**src/rtl/chan_fifo_ring.sv**
```systemverilog
// Ring storage behind the chan_fifo head register: DEPTH-1 entries with
// explicitly wrapped read/write pointers and an occupancy count.
module chan_fifo_ring #(
    parameter int WIDTH   = 8,
    parameter int ENTRIES = 3
) (
    input  logic             clock,
    input  logic             resetn,
    input  logic             flush,
    input  logic             wen,
    input  logic [WIDTH-1:0] wdata,
    input  logic             ren,
    output logic [WIDTH-1:0] rdata,
    output logic             empty
);

    localparam int PTR_W = (ENTRIES > 1) ? $clog2(ENTRIES) : 1;
    localparam int CNT_W = $clog2(ENTRIES + 1);

    logic [WIDTH-1:0] r_mem [ENTRIES];
    logic [PTR_W-1:0] r_wptr;
    logic [PTR_W-1:0] r_rptr;
    logic [CNT_W-1:0] r_count;

    assign rdata = r_mem[r_rptr];
    assign empty = (r_count == '0);

    always_ff @(posedge clock) begin
        if (wen && !flush) begin
            r_mem[r_wptr] <= wdata;
        end
    end

    // Non-power-of-two depths: wrap by compare, never by masking.
    always_ff @(posedge clock or negedge resetn) begin
        if (!resetn) begin
            r_wptr  <= '0;
            r_rptr  <= '0;
            r_count <= '0;
        end else if (flush) begin
            r_wptr  <= '0;
            r_rptr  <= '0;
            r_count <= '0;
        end else begin
            if (wen) begin
                r_wptr <= (r_wptr == PTR_W'(ENTRIES - 1)) ? '0 : r_wptr + 1'b1;
            end
            if (ren) begin
                r_rptr <= (r_rptr == PTR_W'(ENTRIES - 1)) ? '0 : r_rptr + 1'b1;
            end
            case ({wen, ren})
                2'b10:   r_count <= r_count + CNT_W'(1);
                2'b01:   r_count <= r_count - CNT_W'(1);
                default: r_count <= r_count;
            endcase
        end
    end

endmodule

```
**src/rtl/chan_fifo.sv**
```systemverilog
// Valid/ready FIFO channel: registered head word plus ring storage, with
// registered level, ready, valid and almost-full flags and synchronous flush.
module chan_fifo #(
    parameter int WIDTH       = 8,
    parameter int DEPTH       = 4,
    parameter int AFULL       = DEPTH - 1,
    parameter int LEVEL_WIDTH = $clog2(DEPTH + 1)
) (
    input  logic                   clock,
    input  logic                   resetn,
    input  logic                   flush,
    input  logic [WIDTH-1:0]       idata,
    input  logic                   ivalid,
    output logic                   iready,
    output logic [WIDTH-1:0]       odata,
    output logic                   ovalid,
    input  logic                   oready,
    output logic [LEVEL_WIDTH-1:0] level,
    output logic                   afull
);

    logic                   r_iready;
    logic                   r_ovalid;
    logic                   r_afull;
    logic [LEVEL_WIDTH-1:0] r_level;
    logic [WIDTH-1:0]       r_odata;

    logic                   w_itransfer;
    logic                   w_otransfer;
    logic                   w_head_load;
    logic                   w_direct;
    logic                   w_ring_wen;
    logic                   w_ring_ren;
    logic                   w_ring_empty;
    logic [WIDTH-1:0]       w_ring_rdata;
    logic [LEVEL_WIDTH-1:0] w_level_next;

    assign iready = r_iready;
    assign ovalid = r_ovalid;
    assign afull  = r_afull;
    assign level  = r_level;
    assign odata  = r_odata;

    // The head register refills whenever it empties or is consumed; an
    // incoming word bypasses the ring only when the ring has nothing older.
    always_comb begin
        w_itransfer  = ivalid && r_iready;
        w_otransfer  = r_ovalid && oready;
        w_head_load  = w_otransfer || !r_ovalid;
        w_ring_ren   = w_head_load && !w_ring_empty;
        w_direct     = w_head_load && w_ring_empty && w_itransfer;
        w_ring_wen   = w_itransfer && !w_direct;
        w_level_next = r_level - LEVEL_WIDTH'(w_otransfer) + LEVEL_WIDTH'(w_itransfer);
    end

    chan_fifo_ring #(
        .WIDTH   (WIDTH),
        .ENTRIES (DEPTH - 1)
    ) u_ring (
        .clock  (clock),
        .resetn (resetn),
        .flush  (flush),
        .wen    (w_ring_wen),
        .wdata  (idata),
        .ren    (w_ring_ren),
        .rdata  (w_ring_rdata),
        .empty  (w_ring_empty)
    );

    always_ff @(posedge clock or negedge resetn) begin
        if (!resetn) begin
            r_iready <= 1'b1;
            r_ovalid <= 1'b0;
            r_afull  <= 1'b0;
            r_level  <= '0;
        end else if (flush) begin
            r_iready <= 1'b1;
            r_ovalid <= 1'b0;
            r_afull  <= 1'b0;
            r_level  <= '0;
        end else begin
            r_iready <= (w_level_next != LEVEL_WIDTH'(DEPTH));
            r_ovalid <= (w_level_next != '0);
            r_afull  <= (w_level_next >= LEVEL_WIDTH'(AFULL));
            r_level  <= w_level_next;
        end
    end

    always_ff @(posedge clock) begin
        if (!flush && w_head_load) begin
            if (!w_ring_empty) begin
                r_odata <= w_ring_rdata;
            end else if (w_itransfer) begin
                r_odata <= idata;
            end
        end
    end

endmodule

```
**config.mk**
```make
export PLATFORM = asap7
export DESIGN_NAME = chan_fifo
export DESIGN_NICKNAME = d
export VERILOG_FILES = /design/src/rtl/chan_fifo_ring.sv /design/src/rtl/chan_fifo.sv
export SDC_FILE = /design/constraint.sdc
export NUM_CORES = 1
export LEC_CHECK = 0
export BUFFER_PORTS_ARGS = -buffer_cell BUFx4_ASAP7_75t_R
export CAP_MARGIN = 20
export CORE_MARGIN = 1.2
export CORE_UTILIZATION = 50
export CORNER = TC
export DETAILED_ROUTE_END_ITERATION = 16
export GPL_ROUTABILITY_DRIVEN = 0
export GPL_TIMING_DRIVEN = 0
export PLACE_DENSITY = 0.67
export SYNTH_ARGS = -nofsm -noshare
export SYNTH_HDL_FRONTEND = slang
export SYNTH_SLANG_ARGS = --single-unit
```
**constraint.sdc**
```tcl
# times in ps, capacitances in fF
create_clock -name clock -period 480 [get_ports clock]
set_input_delay 48 -clock clock [delete_from_list [all_inputs] [get_ports clock]]
set_output_delay 48 -clock clock [all_outputs]
set_load 1 [all_outputs]
```
==> results of run 1 <==
cells by family after synthesis:
group                    count (synthesis)  synth area share (%)
flip-flops                              44                  44.1
buffers and inverters                   36                  8.19
AO/OA/AOI/OAI                           78                  26.0
other                                    1                 0.139
XOR/XNOR                                 5                  2.55
AND/OR/NAND/NOR                         65                  18.5
adder cells (fa/ha/maj)                  1                 0.648
worst max path at each step:
stage            from      to  slack (ps)
5_1_grt        iready  ovalid         103
2_1_floorplan  iready  ovalid         136
3_3_place_gp   iready  ovalid         116
6_report       iready  ovalid         116
3_5_place_dp   iready  ovalid         117
4_1_cts        iready  ovalid         116
stage by stage:
| step | std cells | util [%] | total power, uW |
|---|---|---|---|
| global placement | 322 | 60.7 | 439 |
| global route | 332 | 63.2 | 546 |
| detailed placement | 322 | 60.7 | 440 |
| CTS | 331 | 63.1 | 530 |
| finish | 332 | 63.2 | 527 |
| floorplan | 241 | - | 392 |
power groups by stage:
stage	Clock, uW	Combinational [uW]	Sequential, uW
2_1_floorplan	0	178	214
3_3_place_gp	0	222	218
3_5_place_dp	0	222	218
4_1_cts	93.5	224	213
5_1_grt	96.1	234	215
6_report	92.2	222	213
cell type report:
cell class,instances,share of cell area [%]
repair buffers,27,7.16
well taps,56,4.33
tie cells,12,1.39
flip-flops and latches,44,36.8
inverters,23,2.67
multi-input cells,149,39.8
plain buffers,13,4.18
clock buffers,8,3.60
per-layer routing:
metal  track usage [%]  wire, um  vias to the layer above  share of wire (%)
M1                   -         -                      838                  -
M2                16.0       249                     1100                 45
M3                12.1       247                       98                 44
M4                1.93        37                       24                6.6
M5                2.24        23                        0                4.1
M6                   0         0                        0                  0
M7                   0         0                        -                  0
sequential cells by signal, indices dropped and copies added (netlist names):
| signal | flops |
|---|---|
| odata | 8 |
| u_ring.r_count | 2 |
| u_ring.r_wptr | 2 |
| afull | 1 |
| level | 3 |
| ovalid | 1 |
| u_ring.r_rptr | 2 |
| iready | 1 |
| u_ring.r_mem | 24 |
synth_stat cells (all sizes together):
cell       count
AO21          27
OR2            3
OA21          27
AOI22          8
NAND2         29
OR4            3
XNOR2          3
NOR2           9
OR3            4
NAND3          1
TIEHI          1
AND2          11
DFFHQN        32
AND4           1
DFFASRHQN     12
AO221          1
INV           23
AOI21          8
XOR2           2
AND3           4
OAI21          2
BUF           13
OA211          5
FA             1
what timing repair did:
item | in CTS | in global routing
endpoints found under the hold margin | 12 | 3
hold buffers | 1 | 1
setup buffers | 0 | 0
==> impl_metrics.ini, run 1 <==
[route]
vias = 2060
drt_first_pass_iters = 4
vias_per_cell = 6.20
ant_nets = 0
drt_iter0_markers = 28
drcViolationCount = 0
drt-total-wl_um = 558
wl_per_cell_um = 1.68

[yosys]
synth_top_cell_by_area = DFFHQNx1
synthCells = 230
synth-seq-cells = 44
synth.yosys.seq_area_share_pct = 44.1
synthesis.area_um2 = 31.5
yosys.area.top_type_share_pct = 29.6
postSynthAreaPerCell_um2 = 0.137
yosys_warnings = 1
synth_area_leaders = DFFHQNx1 (30%), DFFASRHQNx1 (14%), OA21x2 (8.7%)
yosysUniqueCellTypes = 28

[global_routing]
grt_max_degree = 15
grt_pass1_wl_um = 925
grt_pass1_vias = 1949
gr-total-overflow = 0
track_usage_pct = 6.61

[setup_path]
crit_fanout = 6
critPathRequiredTime_ps = 520
end_kind = flip-flop
r2r-start = iready
reg2reg_to = ovalid
rrSetupSlack_ps = 116
cp.depth = 11
start_kind = flip-flop
slowest_stage = DFFASRHQNx1
worstPathArrival_ps = 404
path_class = reg2reg
crit_buf_inv = 2
worst_r2r_path_depth = 11
cp_cell_sequence = INVx1 -> NAND2x1 -> XOR2x2 -> NOR2x1 -> FAx1 -> XOR2x2 -> OR2x2 -> AND3x1 -> BUFx2 -> NOR2x1 -> OAI21x1
path_delay_family = simple AND/OR/NAND/NOR gates
slowest_delay_ps = 74

[finish]
final_cell_mix = DFFHQNx1 (32), NAND2x1 (29), OA21x2 (27), AO21x1 (27), BUFx4 (25)
n_fill_cell = 345
layout_commonest_cell = DFFHQNx1
register_area_um2 = 13.9
synthToLayoutAreaGrowth_pct = 19.6
final_area_um2 = 37.7
final_nets = 289
drive_gt1_share_pct = 35.9
antenna_cells = 0
multiInputGateArea_um2 = 15.0

[worst_hold_path]
hp-class = in2reg
worstHoldStart = flush
whs_path_depth = 2
hold_end = ovalid

[timing]
tightest_slew_ps = 82.6
relSlewSlack_pct = 74.2
fmax_mhz = 2750
skew_ps = 5.62
hold_viol_final = 0
fin_crit_sh_pct = 75.9
rsz0062_at_grt = false
setup_violations = 0
finalMaxSlewViolations = 0
timing.setup.tns_ps = 0
setup_ws_ps = 116
holdWs_ps = 8.12
final.min_clock_period_ps = 364

[power]
switching_share_pct = 30.6
p_sw_uw = 161
power_leakage_uw = 0.0321
ir_worst_vdd_v = 0.00288
power.internal_uw = 366
powerDensity_nw_per_um2 = 14000
p_comb_share_pct = 42.2
pwr-share-seq_pct = 40.3
clkPwrFrac_pct = 17.5

[floorplanning]
die_y_um = 10.3
core_area_um2 = 59.6
die-width_um = 10.3
ios = 27
dieArea_um2 = 107
rows = 28
start_util_pct = 52.9

[placed_design]
dp_hpwl_um = 395
port_buffers = 25
place_ws_ps = 117
placed_cell_area_um2 = 36.2

[clock_tree]
cts_resized = 0
insertion_delay_ps = 56
cts_root_buf = BUFx2
cts_tree = done
numClockSinks = 44
cts_max_path_buffers = 2
path_clk_slew_ps = 39
htreeDepth = 2
cts_buffers = 5

[run]
drv_cap = 0

[outcome]
status = completed
No activity file was read; power rests on OpenSTA's default activity.
==> inputs of run 2 (changes only) <==
- ABC_AREA: unset -> 1
- clock period: 480 -> 360 ps (I/O delays scaled with it)
==> run 2 against run 1 <==
  * Maximum frequency rose by 8.5%
  * Critical endpoint unchanged
  * Die area rose by 6.7%
  * Clock skew rose by 0.20 ps
  * Worst setup slack got worse by 92 ps
  * Register-to-register slack got worse by 92 ps
  * Worst hold slack got worse by 2.7 ps
  * Combinational power rose by 99%
  * Global-route usage rose by 0.81 points
==> impl_metrics.ini, run 2 <==
[global_routing]
track_usage_pct = 7.42
grt_pass1_vias = 2127
gr-total-overflow = 0
grt_pass1_wl_mm = 1.05
grt_max_degree = 14

[power]
switching_share_pct = 38.9
power_leakage_uw = 0.0310
powerDensity_nw_per_um2 = 20700
clkPwrFrac_pct = 10.8
pwr-share-seq_pct = 36.2
p_sw_uw = 324
ir_worst_vdd_v = 0.00388
p_comb_share_pct = 53.0
power.internal_uw = 509
p_total_uw = 833

[yosys]
synthCells = 255
yosysUniqueCellTypes = 27
synth_area_leaders = DFFHQNx1 (27%), DFFASRHQNx1 (13%), OA21x2 (7.7%)
synth-seq-cells = 44
postSynthAreaPerCell_um2 = 0.134
synth-main-ff-cell = DFFHQNx1
yosys-top-cells-count = DFFHQNx1 (32), INVx1 (29), NAND2x1 (28), OA21x2 (26)
synthesis.area_um2 = 34.3
ys_async_sr_fraction_pct = 27.3
yosysMostFrequentCell = DFFHQNx1
synth.yosys.seq_area_share_pct = 40.5
yosys.area.top_type_share_pct = 27.2
yosys_warnings = 1
synth_top_cell_by_area = DFFHQNx1

[setup_path]
end_kind = flip-flop
worstPathArrival_ps = 377
cpMostUsedCell = NAND2x1
start_kind = flip-flop
rrSetupSlack_ps = 24
slowest_stage = FAx1
slowest_delay_ps = 84
crit_fanout = 6
worst_r2r_path_depth = 7
r2r-start = iready
reg2reg_to = ovalid
cp_cell_sequence = INVx3 -> NAND2x1 -> XOR2x2 -> AND2x2 -> FAx1 -> AO21x1 -> NAND2x1
critPathRequiredTime_ps = 401
path_class = reg2reg

[route]
vias = 2238
drt_first_pass_iters = 3
m4_length_um = 42
wl_per_cell_um = 1.76
ant_nets = 0
drt_iter0_markers = 4
drt-total-wl_um = 637
m3_length_um = 302
vias_per_cell = 6.20
wirelength_m2_um = 276
drcViolationCount = 0

[floorplanning]
ios = 27
die_y_um = 10.7
dieArea_um2 = 114
start_util_pct = 51.6
rows = 30
die-width_um = 10.7
core_area_um2 = 66.5

[clock_tree]
path_clk_slew_ps = 42
cts_root_buf = BUFx2
cts_buffers = 5
numClockSinks = 44
cts_max_path_buffers = 2
cts_resized = 0
insertion_delay_ps = 56
htreeDepth = 2
cts_tree = done

[worst_hold_path]
hp-class = in2reg
hold_end = u_ring.r_mem[1][5]
whs_path_depth = 2
worstHoldStart = idata[5]

[timing]
fin_crit_sh_pct = 93.3
final.min_clock_period_ps = 336
rsz0062_at_grt = false
setup_violations = 0
hold_viol_final = 0
finalMaxSlewViolations = 0
timing.setup.tns_ps = 0
skew_ps = 5.82
fmax_mhz = 2980
tightest_slew_ps = 102
relSlewSlack_pct = 68.1

[finish]
antenna_cells = 0
utilization_pct = 60.4
final_cell_mix = DFFHQNx1 (32), INVx1 (29), NAND2x1 (28), OA21x2 (26), BUFx4 (25)
regMostFlops = u_ring.r_mem
largest_reg_flops = 24
drive_gt1_share_pct = 32.6
synthToLayoutAreaGrowth_pct = 17.1
final_nets = 315
layout_commonest_cell = DFFHQNx1

[placed_design]
port_buffers = 25
dp_hpwl_um = 446

[outcome]
status = completed

[run]
drv_cap = 0
-- run 2: cell count changes in the layout (fill, tap and decap cells not counted), sizes merged, moves of 3 or more --
| cell | change |
|---|---|
| AO21 | -13 |
| AOI21 | -5 |
| AOI211 | +8 |
| INV | +12 |
| NAND2 | +3 |
| NOR2 | +12 |
| OA211 | -5 |
| OAI21 | +18 |
| OR3 | +6 |
| OR4 | -3 |
| XNOR2 | -3 |
-- run 2: routing by layer --
layer	up-vias	track usage, %	part of all wire (%)
M1	907	-	-
M2	1227	17.7	43
M3	76	14.2	47
M4	28	2.44	6.6
M5	0	1.86	2.5
M6	0	0	0
M7	-	0	0
-- run 2: worst max-delay path by stage --
stage | from | to | slack [ps]
5_1_grt | iready | ovalid | 13
4_1_cts | iready | ovalid | 24
3_5_place_dp | iready | ovalid | 26
6_report | iready | ovalid | 24
3_3_place_gp | iready | ovalid | 27
2_1_floorplan | iready | iready | 42
-- run 2: logic make-up (layout without fill, tap and decap cells) --
family | Yosys count | in the layout | share of synthesized area, %
compound gates | 81 | 81 | 27.5
simple gates | 78 | 78 | 21.0
buf+inv | 46 | 81 | 8.50
flops | 44 | 44 | 40.5
xor+xnor | 4 | 4 | 1.87
fa+ha+maj | 1 | 1 | 0.595
other cells | 1 | 12 | 0.128
-- run 2: power groups by stage --
stage | Sequential, uW | Clock [uW] | Combinational [uW]
2_1_floorplan | 304 | 0 | 365
3_3_place_gp | 308 | 0 | 439
3_5_place_dp | 309 | 0 | 441
4_1_cts | 302 | 91.5 | 444
5_1_grt | 306 | 95.3 | 467
6_report | 301 | 90.1 | 442
-- run 2: through the flow --
step | cell area (um^2) | hold slack (ps) | cells | setup WS (ps)
6_report | 40.2 | 5.42 | 361 | 24.2
5_1_grt | 40.2 | 2.19 | 361 | 13.2
4_1_cts | 40.2 | 4.86 | 361 | 23.8
3_5_place_dp | 39.1 | 42.0 | 351 | 26.0
3_3_place_gp | 39.1 | 41.4 | 351 | 27.2
2_1_floorplan | 34.8 | 9.33 | 266 | 42.2
-- run 2: worst max-delay path: cells and delay by family (launching register included) --
family                   cells  cell delay [ps]
adder cells (fa/ha/maj)      1               84
flip-flops                   1               82
AND/OR/NAND/NOR              3               58
XOR/XNOR                     1               45
AO/OA/AOI/OAI                1               39
buffers and inverters        1               14
-- run 2: layout make-up --
| cell class | instances | area, um^2 |
|---|---|---|
| multi-input cells | 164 | 17.5 |
| flip-flops and latches | 44 | 13.9 |
| tie cells | 12 | 0.525 |
| inverters | 34 | 1.60 |
| plain buffers | 12 | 1.31 |
| clock inverters | 1 | 0.0729 |
| clock buffers | 6 | 0.802 |
| fillers | 394 | 26.3 |
| repair buffers | 28 | 2.77 |
| well taps | 60 | 1.75 |
-- run 2: timing repair --
item	CTS	global route
hold endpoints to repair	13	0
hold buffers	3	0
setup buffers	0	0
==> inputs of run 3 (changes only) <==
- GPL_TIMING_DRIVEN: 0 -> 1
==> run 3 against run 2 <==
  * Critical path depth rose by 3
  * Non-clock buffer count fell by 7
  * Worst setup slack better by 6.7 ps
  * Critical path type unchanged
  * Power is 1.0% lower
==> impl_metrics.ini, run 3 (synthesized netlist as in run 2, its figures left out) <==
[outcome]
status = completed

[timing]
skew_ps = 5.34
holdWs_ps = 7.01
setup_violations = 0
hold_viol_final = 0
fin_crit_sh_pct = 91.4
setup_ws_ps = 30.9
timing.setup.tns_ps = 0
rsz0062_at_grt = false
relSlewSlack_pct = 47.4
finalMaxSlewViolations = 0
final.min_clock_period_ps = 329
fmax_mhz = 3040
tightest_slew_ps = 168

[clock_tree]
cts_root_buf = BUFx2
cts_buffers = 5
path_clk_slew_ps = 40
postCtsSetupBuffers = 0
insertion_delay_ps = 55
numClockSinks = 44
htreeDepth = 2
cts_tree = done
cts_max_path_buffers = 2

[setup_path]
cp_cell_sequence = INVx3 -> NAND2x1 -> XOR2x2 -> AND2x2 -> FAx1 -> XOR2x2 -> XOR2x2 -> NOR2x1 -> INVx1 -> OAI21x1
slowest_delay_ps = 82
worstPathArrival_ps = 370
crit_fanout = 6
worst_r2r_path_depth = 10
critPathRequiredTime_ps = 401
end_kind = flip-flop
path_class = reg2reg
slowest_stage = DFFASRHQNx1
start_kind = flip-flop
path_delay_family = XOR/XNOR gates
r2r-start = iready
crit_buf_inv = 2
reg2reg_to = afull
rrSetupSlack_ps = 31
cpMostUsedCell = XOR2x2

[global_routing]
grt_max_degree = 18
grt_pass1_wl_um = 961
grt_pass1_vias = 2109
track_usage_pct = 6.66
gr-total-overflow = 0

[power]
powerDensity_nw_per_um2 = 20900
clkPwrFrac_pct = 11.7
switching_share_pct = 38.4
ir_worst_vdd_v = 0.00382
p_sw_uw = 317
pwr-share-seq_pct = 37.1
p_comb_share_pct = 51.3
power.internal_uw = 508
power_leakage_uw = 0.0294

[run]
drv_cap = 0

[route]
drt-total-wl_um = 575
wl_per_cell_um = 1.62
ant_nets = 0
vias = 2184
drcViolationCount = 0
drt_iter0_markers = 32
drt_first_pass_iters = 3
vias_per_cell = 6.15

[worst_hold_path]
hp-class = in2reg
whs_path_depth = 2
hold_end = u_ring.r_mem[0][5]
worstHoldStart = idata[5]

[finish]
final_nets = 308
synthToLayoutAreaGrowth_pct = 15.0
layout.cells.non_filler = 355
register_area_um2 = 13.9
final_cell_mix = DFFHQNx1 (32), INVx1 (29), NAND2x1 (28), OA21x2 (26), BUFx4 (26)
n_fill_cell = 371
largest_reg_flops = 24
layout_commonest_cell = DFFHQNx1
antenna_cells = 0
drive_gt1_share_pct = 31.2
regMostFlops = u_ring.r_mem
multiInputGateArea_um2 = 17.5
utilization_pct = 59.3

[floorplanning]
core_area_um2 = 66.5
rows = 30
ios = 27
die_y_um = 10.7
dieArea_um2 = 114
start_util_pct = 51.6
die-width_um = 10.7

[placed_design]
port_buffers = 26
dp_hpwl_um = 409
place_ws_ps = 31.3
placedCellCount = 344
run 3: cell count changes in the layout (fill, tap and decap cells not counted), sizes merged:
cell  previous run  this run
BUF             46        41
INV             35        34
run 3: cell type report:
type | count | area share (%)
Tie cell | 12 | 1.33
Tap cell | 60 | 4.44
Timing Repair Buffer | 33 | 8.17
Inverter | 34 | 4.07
Sequential cell | 44 | 35.2
Multi-Input combinational cell | 164 | 44.3
Clock buffer | 8 | 2.51
run 3: how the worst max path moves through the flow:
stage	slack (ps)	startpoint	to	cells after the start
4_1_cts	31	iready	afull	10
3_3_place_gp	34	iready	iready	9
3_5_place_dp	31	iready	iready	9
5_1_grt	19	iready	afull	10
6_report	31	iready	afull	10
2_1_floorplan	42	iready	iready	9
run 3: routing by layer:
layer  wire (um)  up-vias  track usage, %
M7             0        -               0
M6             0        0               0
M5            17        0            1.79
M4            28       23            1.90
M3           275       68            13.1
M2           254     1199            15.6
M1             -      894               -
run 3: worst reg2reg max path: stages (launching register included):
cell and delay [ps]:
DFFASRHQNx1 82, INVx3 14, NAND2x1 22, XOR2x2 44
AND2x2 23, FAx1 19, XOR2x2 39, XOR2x2 28
NOR2x1 20, INVx1 16, OAI21x1 9
run 3: what timing repair did:
action / in CTS / in global routing
gates resized for setup: 0 / 0
hold endpoints to repair: 13 / 0
hold buffers: 3 / 0
run 3: power by group through the flow:
stage	logic (uW)	clock network (uW)	registers, uW
4_1_cts	426	97.6	306
3_3_place_gp	422	0	313
6_report	423	96.1	306
2_1_floorplan	365	0	304
3_5_place_dp	424	0	313
5_1_grt	448	101	311
run 3: metrics by stage:
step                power (uW)  area, um^2
finish                     825        39.4
global route               860        39.4
CTS                        830        39.4
detailed placement         737        38.2
global placement           735        38.2
floorplan                  669        34.8
